## src/rtl/spi_cmd_if.sv

```systemverilog
// Signal bundle between the SPI command sequencer and its environment:
// the SPI byte link (rx/tx) and the single-byte memory/register port.
interface spi_cmd_if #(
    parameter int ADDR_W = 16
);
    logic              frame;
    logic              rx_valid;
    logic [7:0]        rx_data;
    logic [7:0]        tx_data;
    logic              tx_valid;
    logic              tx_ready;
    logic              mem_req;
    logic              mem_we;
    logic [ADDR_W-1:0] mem_addr;
    logic [7:0]        mem_wdata;
    logic              mem_ack;
    logic [7:0]        mem_rdata;
    logic              busy;

    // Sequencer side.
    modport master (
        input  frame, rx_valid, rx_data, tx_ready, mem_ack, mem_rdata,
        output tx_data, tx_valid, mem_req, mem_we, mem_addr, mem_wdata, busy
    );

    // SPI link / memory side.
    modport slave (
        output frame, rx_valid, rx_data, tx_ready, mem_ack, mem_rdata,
        input  tx_data, tx_valid, mem_req, mem_we, mem_addr, mem_wdata, busy
    );
endinterface

```

## src/rtl/spi_cmd_ctrl.sv

```systemverilog
// SPI command sequencer: turns each chip-select frame (cmd, addr, data)
// into single-byte memory reads/writes, paces read data into the SPI
// transmitter and keeps sticky overrun / bad-command flags.
//
// state      | meaning
// -----------+------------------------------------------------------------
// S_IDLE     | no frame in progress; first byte of a frame is the command
// S_ADDR_HI  | waiting for the address high byte
// S_ADDR_LO  | waiting for the address low byte
// S_WR_DATA  | waiting for the next write data byte
// S_WR_MEM   | write request outstanding
// S_RD_FETCH | read request outstanding
// S_RD_SEND  | read byte offered to the transmitter
// S_ST_SEND  | status byte offered to the transmitter
// S_DRAIN    | rest of the frame ignored until chip-select drops
// S_FLUSH    | frame ended with a request outstanding; wait for the ack
module spi_cmd_ctrl #(
    parameter int ADDR_W = 16
) (
    input  logic      clk_i,
    input  logic      reset_i,
    spi_cmd_if.master bus
);
    localparam logic [7:0] CMD_WRITE  = 8'h01;
    localparam logic [7:0] CMD_READ   = 8'h02;
    localparam logic [7:0] CMD_STATUS = 8'h05;

    typedef enum logic [3:0] {
        S_IDLE,
        S_ADDR_HI,
        S_ADDR_LO,
        S_WR_DATA,
        S_WR_MEM,
        S_RD_FETCH,
        S_RD_SEND,
        S_ST_SEND,
        S_DRAIN,
        S_FLUSH
    } state_t;

    state_t            state_q, state_d;
    logic              is_read_q, is_read_d;
    logic [ADDR_W-1:0] addr_q, addr_d;
    logic [7:0]        wdata_q, wdata_d;
    logic [7:0]        tx_data_q, tx_data_d;
    logic              tx_valid_q, tx_valid_d;
    logic              req_q, req_d;
    logic              we_q, we_d;
    logic              busy_q, busy_d;
    logic              overrun_q, overrun_d;
    logic              bad_cmd_q, bad_cmd_d;

    logic              tx_xfer;
    logic              ack_done;
    logic [ADDR_W-1:0] addr_inc;

    assign tx_xfer  = tx_valid_q & bus.tx_ready;
    assign ack_done = req_q & bus.mem_ack;
    assign addr_inc = addr_q + ADDR_W'(1);

    // Next-state, output and flag logic.
    always_comb begin
        state_d    = state_q;
        is_read_d  = is_read_q;
        addr_d     = addr_q;
        wdata_d    = wdata_q;
        tx_data_d  = tx_data_q;
        tx_valid_d = tx_valid_q;
        req_d      = req_q;
        we_d       = we_q;
        overrun_d  = overrun_q;
        bad_cmd_d  = bad_cmd_q;

        // Reading the status clears the flags; any set below overrides this.
        if (state_q == S_ST_SEND && tx_xfer) begin
            overrun_d = 1'b0;
            bad_cmd_d = 1'b0;
        end

        if (state_q != S_IDLE && !bus.frame) begin
            // Frame over: finish an outstanding access first, drop any read data.
            tx_valid_d = 1'b0;
            if (req_q && !bus.mem_ack) begin
                state_d = S_FLUSH;
            end else begin
                state_d = S_IDLE;
                req_d   = 1'b0;
                we_d    = 1'b0;
                if (ack_done) begin
                    addr_d = addr_inc;
                end
            end
        end else begin
            case (state_q)
                S_IDLE: begin
                    if (bus.frame && bus.rx_valid) begin
                        case (bus.rx_data)
                            CMD_WRITE: begin
                                is_read_d = 1'b0;
                                state_d   = S_ADDR_HI;
                            end
                            CMD_READ: begin
                                is_read_d = 1'b1;
                                state_d   = S_ADDR_HI;
                            end
                            CMD_STATUS: begin
                                tx_data_d  = {overrun_q, bad_cmd_q, 6'b0};
                                tx_valid_d = 1'b1;
                                state_d    = S_ST_SEND;
                            end
                            default: begin
                                bad_cmd_d = 1'b1;
                                state_d   = S_DRAIN;
                            end
                        endcase
                    end
                end
                S_ADDR_HI: begin
                    if (bus.rx_valid) begin
                        addr_d[ADDR_W-1:8] = bus.rx_data[ADDR_W-9:0];
                        state_d            = S_ADDR_LO;
                    end
                end
                S_ADDR_LO: begin
                    if (bus.rx_valid) begin
                        addr_d[7:0] = bus.rx_data;
                        if (is_read_q) begin
                            req_d   = 1'b1;
                            we_d    = 1'b0;
                            state_d = S_RD_FETCH;
                        end else begin
                            state_d = S_WR_DATA;
                        end
                    end
                end
                S_WR_DATA: begin
                    if (bus.rx_valid) begin
                        wdata_d = bus.rx_data;
                        req_d   = 1'b1;
                        we_d    = 1'b1;
                        state_d = S_WR_MEM;
                    end
                end
                S_WR_MEM: begin
                    if (bus.rx_valid) begin
                        overrun_d = 1'b1;
                    end
                    if (bus.mem_ack) begin
                        req_d   = 1'b0;
                        we_d    = 1'b0;
                        addr_d  = addr_inc;
                        state_d = S_WR_DATA;
                    end
                end
                S_RD_FETCH: begin
                    if (bus.mem_ack) begin
                        tx_data_d  = bus.mem_rdata;
                        tx_valid_d = 1'b1;
                        req_d      = 1'b0;
                        addr_d     = addr_inc;
                        state_d    = S_RD_SEND;
                    end
                end
                S_RD_SEND: begin
                    if (tx_xfer) begin
                        tx_valid_d = 1'b0;
                        req_d      = 1'b1;
                        we_d       = 1'b0;
                        state_d    = S_RD_FETCH;
                    end
                end
                S_ST_SEND: begin
                    if (tx_xfer) begin
                        tx_valid_d = 1'b0;
                        state_d    = S_DRAIN;
                    end
                end
                S_DRAIN: begin
                    tx_valid_d = 1'b0;
                end
                S_FLUSH: begin
                    if (bus.mem_ack) begin
                        req_d   = 1'b0;
                        we_d    = 1'b0;
                        addr_d  = addr_inc;
                        state_d = S_IDLE;
                    end
                end
                default: begin
                    state_d = S_IDLE;
                    req_d   = 1'b0;
                    we_d    = 1'b0;
                end
            endcase
        end

        busy_d = (state_d != S_IDLE);
    end

    // State and registered outputs; reset abandons any outstanding request.
    always_ff @(posedge clk_i) begin
        if (reset_i) begin
            state_q    <= S_IDLE;
            is_read_q  <= 1'b0;
            addr_q     <= '0;
            wdata_q    <= 8'h00;
            tx_data_q  <= 8'h00;
            tx_valid_q <= 1'b0;
            req_q      <= 1'b0;
            we_q       <= 1'b0;
            busy_q     <= 1'b0;
            overrun_q  <= 1'b0;
            bad_cmd_q  <= 1'b0;
        end else begin
            state_q    <= state_d;
            is_read_q  <= is_read_d;
            addr_q     <= addr_d;
            wdata_q    <= wdata_d;
            tx_data_q  <= tx_data_d;
            tx_valid_q <= tx_valid_d;
            req_q      <= req_d;
            we_q       <= we_d;
            busy_q     <= busy_d;
            overrun_q  <= overrun_d;
            bad_cmd_q  <= bad_cmd_d;
        end
    end

    assign bus.tx_data   = tx_data_q;
    assign bus.tx_valid  = tx_valid_q;
    assign bus.mem_req   = req_q;
    assign bus.mem_we    = we_q;
    assign bus.mem_addr  = addr_q;
    assign bus.mem_wdata = wdata_q;
    assign bus.busy      = busy_q;
endmodule

```

## src/flat_wrapper.sv

```systemverilog
// flat-port wrapper written by rule: the top's interface ports become plain ports
module spi_cmd_ctrl_flat 
#(
    parameter int ADDR_W = 16
)
  (clk_i, reset_i, bus_frame, bus_rx_valid, bus_rx_data, bus_tx_ready, bus_mem_ack, bus_mem_rdata, bus_tx_data, bus_tx_valid, bus_mem_req, bus_mem_we, bus_mem_addr, bus_mem_wdata, bus_busy);
  spi_cmd_if #(.ADDR_W(ADDR_W)) bus_i ();
  input  logic clk_i;
  input  logic reset_i;
  input wire logic [$bits(bus_i.frame)-1:0] bus_frame;
  input wire logic [$bits(bus_i.rx_valid)-1:0] bus_rx_valid;
  input wire logic [$bits(bus_i.rx_data)-1:0] bus_rx_data;
  input wire logic [$bits(bus_i.tx_ready)-1:0] bus_tx_ready;
  input wire logic [$bits(bus_i.mem_ack)-1:0] bus_mem_ack;
  input wire logic [$bits(bus_i.mem_rdata)-1:0] bus_mem_rdata;
  output wire logic [$bits(bus_i.tx_data)-1:0] bus_tx_data;
  output wire logic [$bits(bus_i.tx_valid)-1:0] bus_tx_valid;
  output wire logic [$bits(bus_i.mem_req)-1:0] bus_mem_req;
  output wire logic [$bits(bus_i.mem_we)-1:0] bus_mem_we;
  output wire logic [$bits(bus_i.mem_addr)-1:0] bus_mem_addr;
  output wire logic [$bits(bus_i.mem_wdata)-1:0] bus_mem_wdata;
  output wire logic [$bits(bus_i.busy)-1:0] bus_busy;
  assign bus_i.frame = bus_frame;
  assign bus_i.rx_valid = bus_rx_valid;
  assign bus_i.rx_data = bus_rx_data;
  assign bus_i.tx_ready = bus_tx_ready;
  assign bus_i.mem_ack = bus_mem_ack;
  assign bus_i.mem_rdata = bus_mem_rdata;
  assign bus_tx_data = bus_i.tx_data;
  assign bus_tx_valid = bus_i.tx_valid;
  assign bus_mem_req = bus_i.mem_req;
  assign bus_mem_we = bus_i.mem_we;
  assign bus_mem_addr = bus_i.mem_addr;
  assign bus_mem_wdata = bus_i.mem_wdata;
  assign bus_busy = bus_i.busy;
  spi_cmd_ctrl #(.ADDR_W(ADDR_W)) u_core (.clk_i(clk_i), .reset_i(reset_i), .bus(bus_i));
endmodule
```

## config.mk

```make
export PLATFORM = asap7
export DESIGN_NAME = spi_cmd_ctrl_flat
export DESIGN_NICKNAME = d
export VERILOG_FILES = /design/src/rtl/spi_cmd_if.sv /design/src/rtl/spi_cmd_ctrl.sv /design/src/flat_wrapper.sv
export SDC_FILE = /design/constraint.sdc
export NUM_CORES = 1
export LEC_CHECK = 0
export BUFFER_PORTS_ARGS = -buffer_cell BUFx4_ASAP7_75t_R
export CAP_MARGIN = 20
export CORE_MARGIN = 2.5
export CORE_UTILIZATION = 58
export CORNER = BC
export CTS_BUF_LIST = BUFx2_ASAP7_75t_R
export DETAILED_ROUTE_END_ITERATION = 8
export GPL_ROUTABILITY_DRIVEN = 0
export MAX_ROUTING_LAYER = M5
export PLACE_DENSITY_LB_ADDON = 0.1
export SLEW_MARGIN = 0
export SYNTH_ARGS = -nofsm -noshare
export SYNTH_HDL_FRONTEND = slang
export SYNTH_SLANG_ARGS = --single-unit
export TNS_END_PERCENT = 1
```

## constraint.sdc

```tcl
# times in ps, capacitances in fF
create_clock -name clk_i -period 270 [get_ports clk_i]
set_input_delay 0 -clock clk_i [delete_from_list [all_inputs] [get_ports clk_i]]
set_output_delay 0 -clock clk_i [all_outputs]
set_load 1 [all_outputs]
```

==> impl_metrics.toml, run 1 <==
[status]
status = "finished clean"

[global_route]
grt_use_total = 0.09257
grt_max_degree = 20
grt_pass1_wl_mm = 1.717
grt_pass1_vias = 3498
grt-ovfl-total = 0

[detailed_routing]
routedWlPerCell_um = 2.120
route.vias.total = 3833
ant_nets = 0
drc = 0
drt_iter0_markers = 68
wirelength_mm = 1.094
first_pass_iters = 4
drt-vias-per-instance = 7.428

[timing]
hold_viol = 0
maxSlewViolCount = 0
post-route-min-period_ps = 242.6
skew_ps = 3.421
fin_hold_ws_ps = 3.451
setup-tns-final_ps = 0
max_freq_mhz = 4122
worstMarginPinSlew_ps = 104.6
layout_setup_ws_ps = 27.41
slew_headroom = 0.6732
rsz0062_at_grt = "no"
setup_viol = 0
min_period_over_period = 0.8985

[floorplanning]
core_area_um2 = 68.23
die_area_um2 = 182.5
die_x_um = 13.51
core.rowCount = 30
fp.dieH_um = 13.51
io_pins = 58
start_util = 0.6156

[place]
io_buffers = 57
hpwl_um = 794.4
dp_worst_setup_slack_ps = 30.72

[cts]
worstSkewPairLatency_ps = 40
clock_sinks = 43
numCtsBuffers = 5
root_buffer = "BUFx2"
ctsResizeCount = 0
htree_levels = 2
cts_tree = "built"
clockBufferDepth = 2
clkTransAtPathRegs_ps = 29

[yosys]
ys_types = 33
synth_seq_cells = 43
synthCells = 369
yosysWarningCount = 1
ys_async_sr_fraction = 0
syn-num-nets = 391
yosys_most_used_dff = "DFFHQNx1"
syn_area_um2 = 42.01
synth_seq_area_share = 0.2985
synth.avg_cell_area_um2 = 0.1138

[setup_path]
critPathCaptureType = "flop"
r2r_setup_slack_ps = 27
worstSetupStartpoint = "u_core.state_q[2]"
worstPathRequired_ps = 303
critPathLaunchType = "flop"
critPathArrivalTime_ps = 276
cp_max_fo = 11
reg2reg_depth = 8
path_class = "reg2reg"
crit_path_end = "u_core.bus.mem_addr[2]"
r2r-start = "u_core.state_q[2]"
reg2reg_to = "u_core.bus.mem_addr[2]"

[pwr]
powerDensity_mw_per_mm2 = 8619
ir_worst_vdd_uv = 2674
total_leakage_power_nw = 36.23

[hold_path]
min_path_type = "in2reg"

[cells_and_area]
nets = 477
area_growth_pct = 23.46
fillCellCount = 362
final_layout_size_suffix_gt1_frac = 0.4101
antenna_cells = 0

[job]
cap_violations = 0
==> Yosys cell counts, types with 2 or more instances <==
cell	count	area, µm²
INVx1	50	2.187
DFFHQNx1	43	12.54
AO21x1	35	3.062
NAND2x1	28	2.449
OA21x2	27	2.756
AND3x1	22	1.925
BUFx2	20	1.458
AND2x2	18	1.575
NOR2x1	18	1.575
AO32x1	17	1.983
OA211x2	17	1.983
AOI21x1	10	1.166
OR3x1	9	0.7873
OR4x1	8	0.8165
AND4x1	6	0.6124
OR5x1	6	0.6998
OAI21x1	5	0.5832
OR2x2	5	0.4374
BUFx3	4	0.3499
AND5x1	3	0.3499
AO221x1	2	0.2916
AO31x2	2	0.4666
AOI211x1	2	0.3499
OAI22x1	2	0.2916
OR3x2	2	0.2041
==> placed cells by master, fill, tap and decap left out, types with 2 or more instances in the layout <==
cell type   n
NAND2x1    28
OA21x2     27
DFFHQNx1   43
OAI21x1     5
OA211x2    17
BUFx3      10
AND5x1      3
AO21x1     35
OR3x1       9
AND3x1     22
AOI211x1    2
AND4x1      6
INVx1      50
AO32x1     17
OR2x2       5
INVx2       2
AND2x2     18
AOI21x1    10
BUFx2      43
NOR2x1     18
AO31x2      2
OR5x1       6
OR4x1       8
AO221x1     2
BUFx4      57
OAI22x1     2
OR3x2       2
==> per-layer routing <==
| metal | part of all wire | routed length, µm | global-route usage |
|---|---|---|---|
| M3 | 0.48 | 522 | 0.1408 |
| M2 | 0.35 | 388 | 0.1605 |
| M7 | 0 | 0 | - |
| M5 | 0.035 | 38 | 0.01604 |
| M4 | 0.13 | 144 | 0.02647 |
| M6 | 0 | 0 | - |
==> cells by family (layout without fill, tap and decap cells) <==
family / after synthesis / count (layout) / synth area share
AND/OR/NAND/NOR: 126 / 126 / 0.2756
flip-flops: 43 / 43 / 0.2985
XOR/XNOR: 1 / 1 / 0.003818
AO/OA/AOI/OAI: 123 / 123 / 0.3228
buffers and inverters: 76 / 163 / 0.09927
==> worst max-delay path, cell delays in order, from the launching register on <==
cell and delay (ps):
DFFHQNx1 59, BUFx6f 25, AND3x1 20, AND3x1 33
BUFx3 27, OR4x1 27, AO21x1 16, AOI21x1 8
BUFx2 15
==> worst min-delay path by stage <==
stage	startpoint	to	slack (ps)	cells after the start
final	bus_mem_ack	u_core.bus.tx_data[6]	3	3
after global routing	bus_rx_valid	u_core.overrun_q	3	5
after CTS	bus_rx_valid	u_core.overrun_q	3	5
after detailed placement	reset_i	u_core.bus.mem_addr[2]	26	2
after global placement	reset_i	u_core.bus.mem_addr[2]	26	2
after floorplan	bus_rx_data[0]	u_core.is_read_q	7	2
==> final cells by class <==
type                    count  area [µm²]  share of cell area
multi-input cells         250       25.30              0.4878
well taps                  60       1.750             0.03374
inverters                  51       2.245             0.04329
repair buffers            104       9.462              0.1825
flip-flops and latches     43       12.54              0.2418
clock inverters             1     0.05832            0.001125
clock buffers               7      0.5103            0.009840
==> flip-flops by register name, summed over array words and instances, names as in the netlist <==
| register | count |
|---|---|
| u_core.bad_cmd_q | 1 |
| u_core.state_q | 4 |
| u_core.overrun_q | 1 |
| u_core.bus.mem_wdata | 8 |
| u_core.is_read_q | 1 |
| u_core.bus.mem_we | 1 |
| u_core.bus.tx_data | 8 |
| u_core.bus.mem_addr | 16 |
| u_core.bus.mem_req | 1 |
| u_core.bus.busy | 1 |
| u_core.bus.tx_valid | 1 |
==> through the flow <==
step	cell area, µm²	instances	utilization	power, mW
3_3_place_gp	48.67	472	0.7132	0.3276
5_1_grt	51.86	516	0.7600	0.4572
2_1_floorplan	42.01	369	-	0.3061
4_1_cts	51.86	516	0.7600	0.4451
6_report	51.86	516	0.7600	0.4470
3_5_place_dp	48.67	472	0.7132	0.3281
==> repair_timing <==
item | in CTS | in global routing
setup buffers | 0 | 0
endpoints found under the hold margin | 33 | 0
hold buffers | 36 | 0
==> power breakdown <==
| group | switching (mW) | internal (mW) |
|---|---|---|
| clock network | 0.0804 | 0.0359 |
| registers | 0.00363 | 0.244 |
| logic | 0.0436 | 0.0397 |
Note: power is estimated with default switching activity, not from simulation.
==> run 2, diff against run 1 <==
--- a/config.mk
+++ b/config.mk
@@ -5,10 +5,11 @@
 export SDC_FILE = /design/constraint.sdc
 export NUM_CORES = 1
 export LEC_CHECK = 0
+export ABC_AREA = 1
 export BUFFER_PORTS_ARGS = -buffer_cell BUFx4_ASAP7_75t_R
 export CAP_MARGIN = 20
 export CORE_MARGIN = 2.5
-export CORE_UTILIZATION = 58
+export CORE_UTILIZATION = 59
 export CORNER = BC
 export CTS_BUF_LIST = BUFx2_ASAP7_75t_R
 export DETAILED_ROUTE_END_ITERATION = 8
==> impl_metrics.toml, run 2 <==
[timing]
post-route-min-period_ps = 254.4
max_freq_mhz = 3931
slew_headroom = 0.6852
hold_viol = 0
setup_viol = 0
setup-tns-final_ps = 0
min_period_over_period = 0.9422
worstMarginPinSlew_ps = 100.7
maxSlewViolCount = 0
rsz0062_at_grt = "no"
skew_ps = 3.852

[detailed_routing]
m2_length_um = 374
wirelength_um = 976
drt-vias-per-instance = 6.272
first_pass_iters = 2
route.vias.total = 3487
ant_nets = 0
drt_iter0_markers = 52
dr_wl_m3_um = 451
drc = 0
routedWlPerCell_um = 1.755
wl_m4_um = 109

[cells_and_area]
layout_common_cells = "INVx1, NAND2x1, BUFx4, DFFHQNx1, BUFx2"
nets = 515
final_layout_size_suffix_gt1_frac = 0.3360
largest_reg_flops = 16
fin_area_um2 = 54.25
final_common_cell = "INVx1"
antenna_cells = 0
area_growth_pct = 23.33

[setup_path]
r2r_setup_slack_ps = 16
r2r-start = "u_core.state_q[0]"
reg2reg_depth = 10
cp_max_fo = 10
critPathLaunchType = "flop"
worstSetupStartpoint = "u_core.state_q[0]"
critPathArrivalTime_ps = 285
path_class = "reg2reg"
reg2reg_to = "u_core.bus.mem_addr[15]"
critPathCaptureType = "flop"
worstPathRequired_ps = 301
crit_path_end = "u_core.bus.mem_addr[15]"

[yosys]
synth_seq_cells = 43
syn-num-nets = 421
synthCells = 399
yosysWarningCount = 1
syn_area_um2 = 43.99
yosys_most_used_dff = "DFFHQNx1"
synthMostInstantiatedCell = "INVx1"
synthTopCellsByArea = "DFFHQNx1, NAND2x1, NOR2x1"
ys_async_sr_fraction = 0
yosysTopAreaCellShare = 0.2851
ys_types = 32
synth_area_leader_cell = "DFFHQNx1"
synthTopCellsByCount = "INVx1, NAND2x1, DFFHQNx1"
synth_seq_area_share = 0.2851
synth.avg_cell_area_um2 = 0.1102

[pwr]
switchingPower_mw = 0.1513
total_leakage_power_nw = 36.48
p_seq_frac = 0.523
ir_worst_vdd_uv = 2803
pwr-share-clk = 0.239
swShare = 0.3033
p_int_mw = 0.3474
powerDensity_mw_per_mm2 = 9192
power_frac_comb = 0.237

[cts]
cts_hold_buffers = 36
clockBufferDepth = 2
ctsResizeCount = 0
clkTransAtPathRegs_ps = 32
root_buffer = "BUFx2"
worstSkewPairLatency_ps = 42
cts_tree = "built"
numCtsBuffers = 5
clock_sinks = 43
htree_levels = 2
post-cts-setup-buffers = 0

[global_route]
busiest_layer = "M2"
grt-ovfl-total = 0
gr-usage-m4 = 0.02471
grt.m2_usage = 0.1457
grt_max_degree = 25
m3_usage = 0.1270
grt_use_total = 0.08442
grt_pass1_vias = 3273
grt_pass1_wl_mm = 1.573

[place]
dpl_cell_area_um2 = 51.04
io_buffers = 57
hpwl_um = 750.3

[hold_path]
min_path_cells = 5
min_path_type = "in2reg"

[status]
status = "finished clean"

[floorplanning]
core.rowCount = 31
die_area_um2 = 185.9
core_area_um2 = 71.86
die_x_um = 13.63
fp.dieH_um = 13.63
io_pins = 58
start_util = 0.6121

[job]
cap_violations = 0
## run 2: cell count changes after synthesis, sizes merged, moves of 6 or more
cell   change
AND2       -8
OR5        -6
OR3       -10
AO32      -17
OA21      -13
AOI21     +11
OAI21     +14
NAND2     +41
NAND3      +7
INV       +26
NOR2      +22
BUF       -14
## run 2: critical path, stage by stage, from the launching register on
cell and delay, ps:
DFFHQNx1 66, AND2x4 28, NAND2x2 17, NAND2x2 15, NAND3x1 16, INVx1 10, AOI21x1 37, INVx4 16
NOR2x1 13, OAI21x1 10, AOI21x1 9
## run 2: metrics by stage
| step | setup slack, ps | hold slack (ps) | power, mW | util | instances |
|---|---|---|---|---|---|
| after floorplan | 41.61 | 4.834 | 0.3424 | - | 399 |
| after global placement | 23.97 | 23.67 | 0.3771 | 0.7103 | 512 |
| after detailed placement | 21.28 | 24.15 | 0.3780 | 0.7103 | 512 |
| after CTS | 17.91 | 1.559 | 0.5006 | 0.7549 | 556 |
| after global routing | 6.139 | 2.133 | 0.5151 | 0.7549 | 556 |
| final | 15.61 | 2.989 | 0.4987 | 0.7549 | 556 |
## run 2: worst min-delay path by stage
stage / from / end / slack (ps)
floorplan: reset_i / u_core.bus.mem_addr[2] / 5
global placement: reset_i / u_core.bus.mem_req / 24
detailed placement: reset_i / u_core.bus.mem_addr[6] / 24
CTS: bus_rx_data[5] / u_core.bus.mem_addr[13] / 2
global route: bus_rx_data[4] / u_core.bus.mem_addr[4] / 2
finish: bus_rx_data[4] / u_core.bus.mem_addr[4] / 3
## run 2: per-layer routing
layer,vias up,share of wire
M4,35,0.11
M5,0,0.041
M6,0,0
M3,178,0.46
M2,1810,0.38
M1,1464,-
M7,-,0
## run 2: logic make-up (layout without fill, tap and decap cells)
| group | Yosys count | after routing | synth area share |
|---|---|---|---|
| AND/OR/NAND/NOR | 156 | 156 | 0.3354 |
| AO/OA/AOI/OAI | 108 | 108 | 0.2605 |
| flip-flops | 43 | 43 | 0.2851 |
| buffers and inverters | 88 | 183 | 0.1044 |
| XOR/XNOR | 4 | 4 | 0.01458 |
## run 2: area by class of cell
| type | count | area [µm²] |
|---|---|---|
| inverters | 77 | 3.587 |
| well taps | 62 | 1.808 |
| fillers | 412 | 17.61 |
| clock buffers | 6 | 0.4374 |
| multi-input cells | 268 | 26.86 |
| flip-flops and latches | 43 | 12.54 |
| clock inverters | 2 | 0.1458 |
| repair buffers | 98 | 8.879 |
## run 2: power groups by stage
| stage | Clock [mW] | Sequential (mW) | Combinational, mW |
|---|---|---|---|
| 4_1_cts | 0.121 | 0.261 | 0.119 |
| 5_1_grt | 0.129 | 0.262 | 0.124 |
| 2_1_floorplan | 0 | 0.270 | 0.0729 |
| 3_5_place_dp | 0 | 0.271 | 0.107 |
| 3_3_place_gp | 0 | 0.270 | 0.107 |
| 6_report | 0.119 | 0.261 | 0.118 |
==> run 3, diff against run 2 <==
--- a/config.mk
+++ b/config.mk
@@ -5,11 +5,12 @@
 export SDC_FILE = /design/constraint.sdc
 export NUM_CORES = 1
 export LEC_CHECK = 0
-export ABC_AREA = 1
 export BUFFER_PORTS_ARGS = -buffer_cell BUFx4_ASAP7_75t_R
 export CAP_MARGIN = 20
+export CELL_PAD_IN_SITES_DETAIL_PLACEMENT = 0
+export CELL_PAD_IN_SITES_GLOBAL_PLACEMENT = 1
 export CORE_MARGIN = 2.5
-export CORE_UTILIZATION = 59
+export CORE_UTILIZATION = 45
 export CORNER = BC
 export CTS_BUF_LIST = BUFx2_ASAP7_75t_R
 export DETAILED_ROUTE_END_ITERATION = 8
==> constraint.sdc (replaced) <==
# times in ps, capacitances in fF
create_clock -name clk_i -period 270 [get_ports clk_i]
set_input_delay 0 -clock clk_i [delete_from_list [all_inputs] [get_ports clk_i]]
set_output_delay 0 -clock clk_i [all_outputs]
set_load 10 [all_outputs]
==> impl_metrics.toml, run 3 (synthesis results as in run 1) <==
[status]
status = "finished clean"

[floorplanning]
die_area_um2 = 214.9
core_area_um2 = 90.83
fp.dieH_um = 14.66
core.rowCount = 35
io_pins = 58
die_x_um = 14.66
start_util = 0.4624

[detailed_routing]
drc = 0
wirelength_mm = 1.119
drt_iter0_markers = 84
routedWlPerCell_um = 2.119
ant_nets = 0
route.vias.total = 3721
first_pass_iters = 4
drt-vias-per-instance = 7.047

[job]
cap_violations = 0

[global_route]
grt_use_total = 0.08142
grt-ovfl-total = 0
grt_pass1_vias = 3444
grt_pass1_wl_mm = 1.775
grt_max_degree = 26

[place]
io_buffers = 57
hpwl_um = 844.2
place_inst = 485
dp_worst_setup_slack_ps = 27.74

[timing]
skew_ps = 4.963
post-route-min-period_ps = 248.5
worstMarginPinSlew_ps = 124.0
maxSlewViolCount = 0
max_freq_mhz = 4024
hold_viol = 0
setup-tns-final_ps = 0
layout_setup_ws_ps = 21.48
slew_headroom = 0.6126
fin_hold_ws_ps = 4.201
min_period_over_period = 0.9204
rsz0062_at_grt = "no"
setup_viol = 0

[setup_path]
critPathCaptureType = "flop"
critPathArrivalTime_ps = 282
critPathLaunchType = "flop"
worstPathRequired_ps = 304
cp_max_fo = 5
path_class = "reg2reg"

[cells_and_area]
antenna_cells = 0
nets = 480
final_layout_size_suffix_gt1_frac = 0.4127
final_common_cell = "BUFx4"
largest_reg_flops = 16
area_growth_pct = 24.51
stdcell_count = 528
ff_latch_area_um2 = 12.54
fillCellCount = 557
multi_input_area_um2 = 25.30
layout_common_cells = "BUFx4, INVx1, DFFHQNx1, BUFx2, AO21x1"

[hold_path]
min_path_type = "in2reg"

[pwr]
swShare = 0.2953
power_frac_comb = 0.204
switchingPower_mw = 0.1325
powerDensity_mw_per_mm2 = 8578
p_seq_frac = 0.550
ir_worst_vdd_uv = 2479
total_leakage_power_nw = 36.40
p_int_mw = 0.3161
pwr-share-clk = 0.246
finalPower_mw = 0.4486

[cts]
root_buffer = "BUFx2"
post-cts-setup-buffers = 0
clock_sinks = 43
cts_tree = "built"
htree_levels = 2
numCtsBuffers = 5
clockBufferDepth = 2
worstSkewPairLatency_ps = 42
clkTransAtPathRegs_ps = 32
[run 3: power groups by stage]
stage	Clock (mW)	Combinational [mW]	Sequential (mW)
6_report	0.110	0.0913	0.247
5_1_grt	0.119	0.0945	0.247
4_1_cts	0.113	0.0911	0.247
3_5_place_dp	0	0.0801	0.257
3_3_place_gp	0	0.0801	0.256
2_1_floorplan	0	0.0575	0.256
[run 3: layer usage]
layer / wire length [µm] / GRT usage / up-vias
M1: - / - / 1484
M2: 423 / 0.1343 / 1970
M3: 557 / 0.1303 / 226
M4: 89 / 0.01902 / 41
M5: 49 / 0.01843 / 0
M6: 0 / - / 0
M7: 0 / - / -
[run 3: cell type report]
type,count,area share
clock buffers,6,0.008364
clock inverters,1,0.001394
inverters,51,0.04293
multi-input cells,250,0.4837
flip-flops and latches,43,0.2398
well taps,70,0.03903
repair buffers,107,0.1848
[run 3: repair_timing]
action                                 4_1_cts  5_1_grt
hold buffers                                36        0
endpoints found under the hold margin       33        0
gates resized for setup                      0        0
[run 3: path summary, 6_finish.rpt]
| check | startpoint | endpoint | slack [ps] | depth (start not counted) |
|---|---|---|---|---|
| setup / recovery | u_core.bus.mem_addr[6] | u_core.bus.mem_addr[14] | 21 | 7 |
| hold reg to reg | u_core.bus.tx_data[6] | u_core.bus.tx_data[6] | 42 | 1 |
| setup reg to reg | u_core.bus.mem_addr[6] | u_core.bus.mem_addr[14] | 21 | 7 |
| hold / removal | bus_rx_data[2] | u_core.bus.mem_addr[2] | 4 | 5 |
[run 3: worst max-delay path, cell delays in order (launching register included)]
cell	delay, ps
DFFHQNx1	54
OR5x1	39
OR5x1	46
OR4x1	38
OR3x1	23
AO21x1	16
AOI21x1	8
BUFx2	15
[run 3: through the flow]
stage	cell area (µm²)	utilization
2_1_floorplan	42.01	-
3_5_place_dp	49.16	0.5413
6_report	52.30	0.5758
5_1_grt	52.30	0.5758
3_3_place_gp	49.16	0.5413
4_1_cts	52.30	0.5758
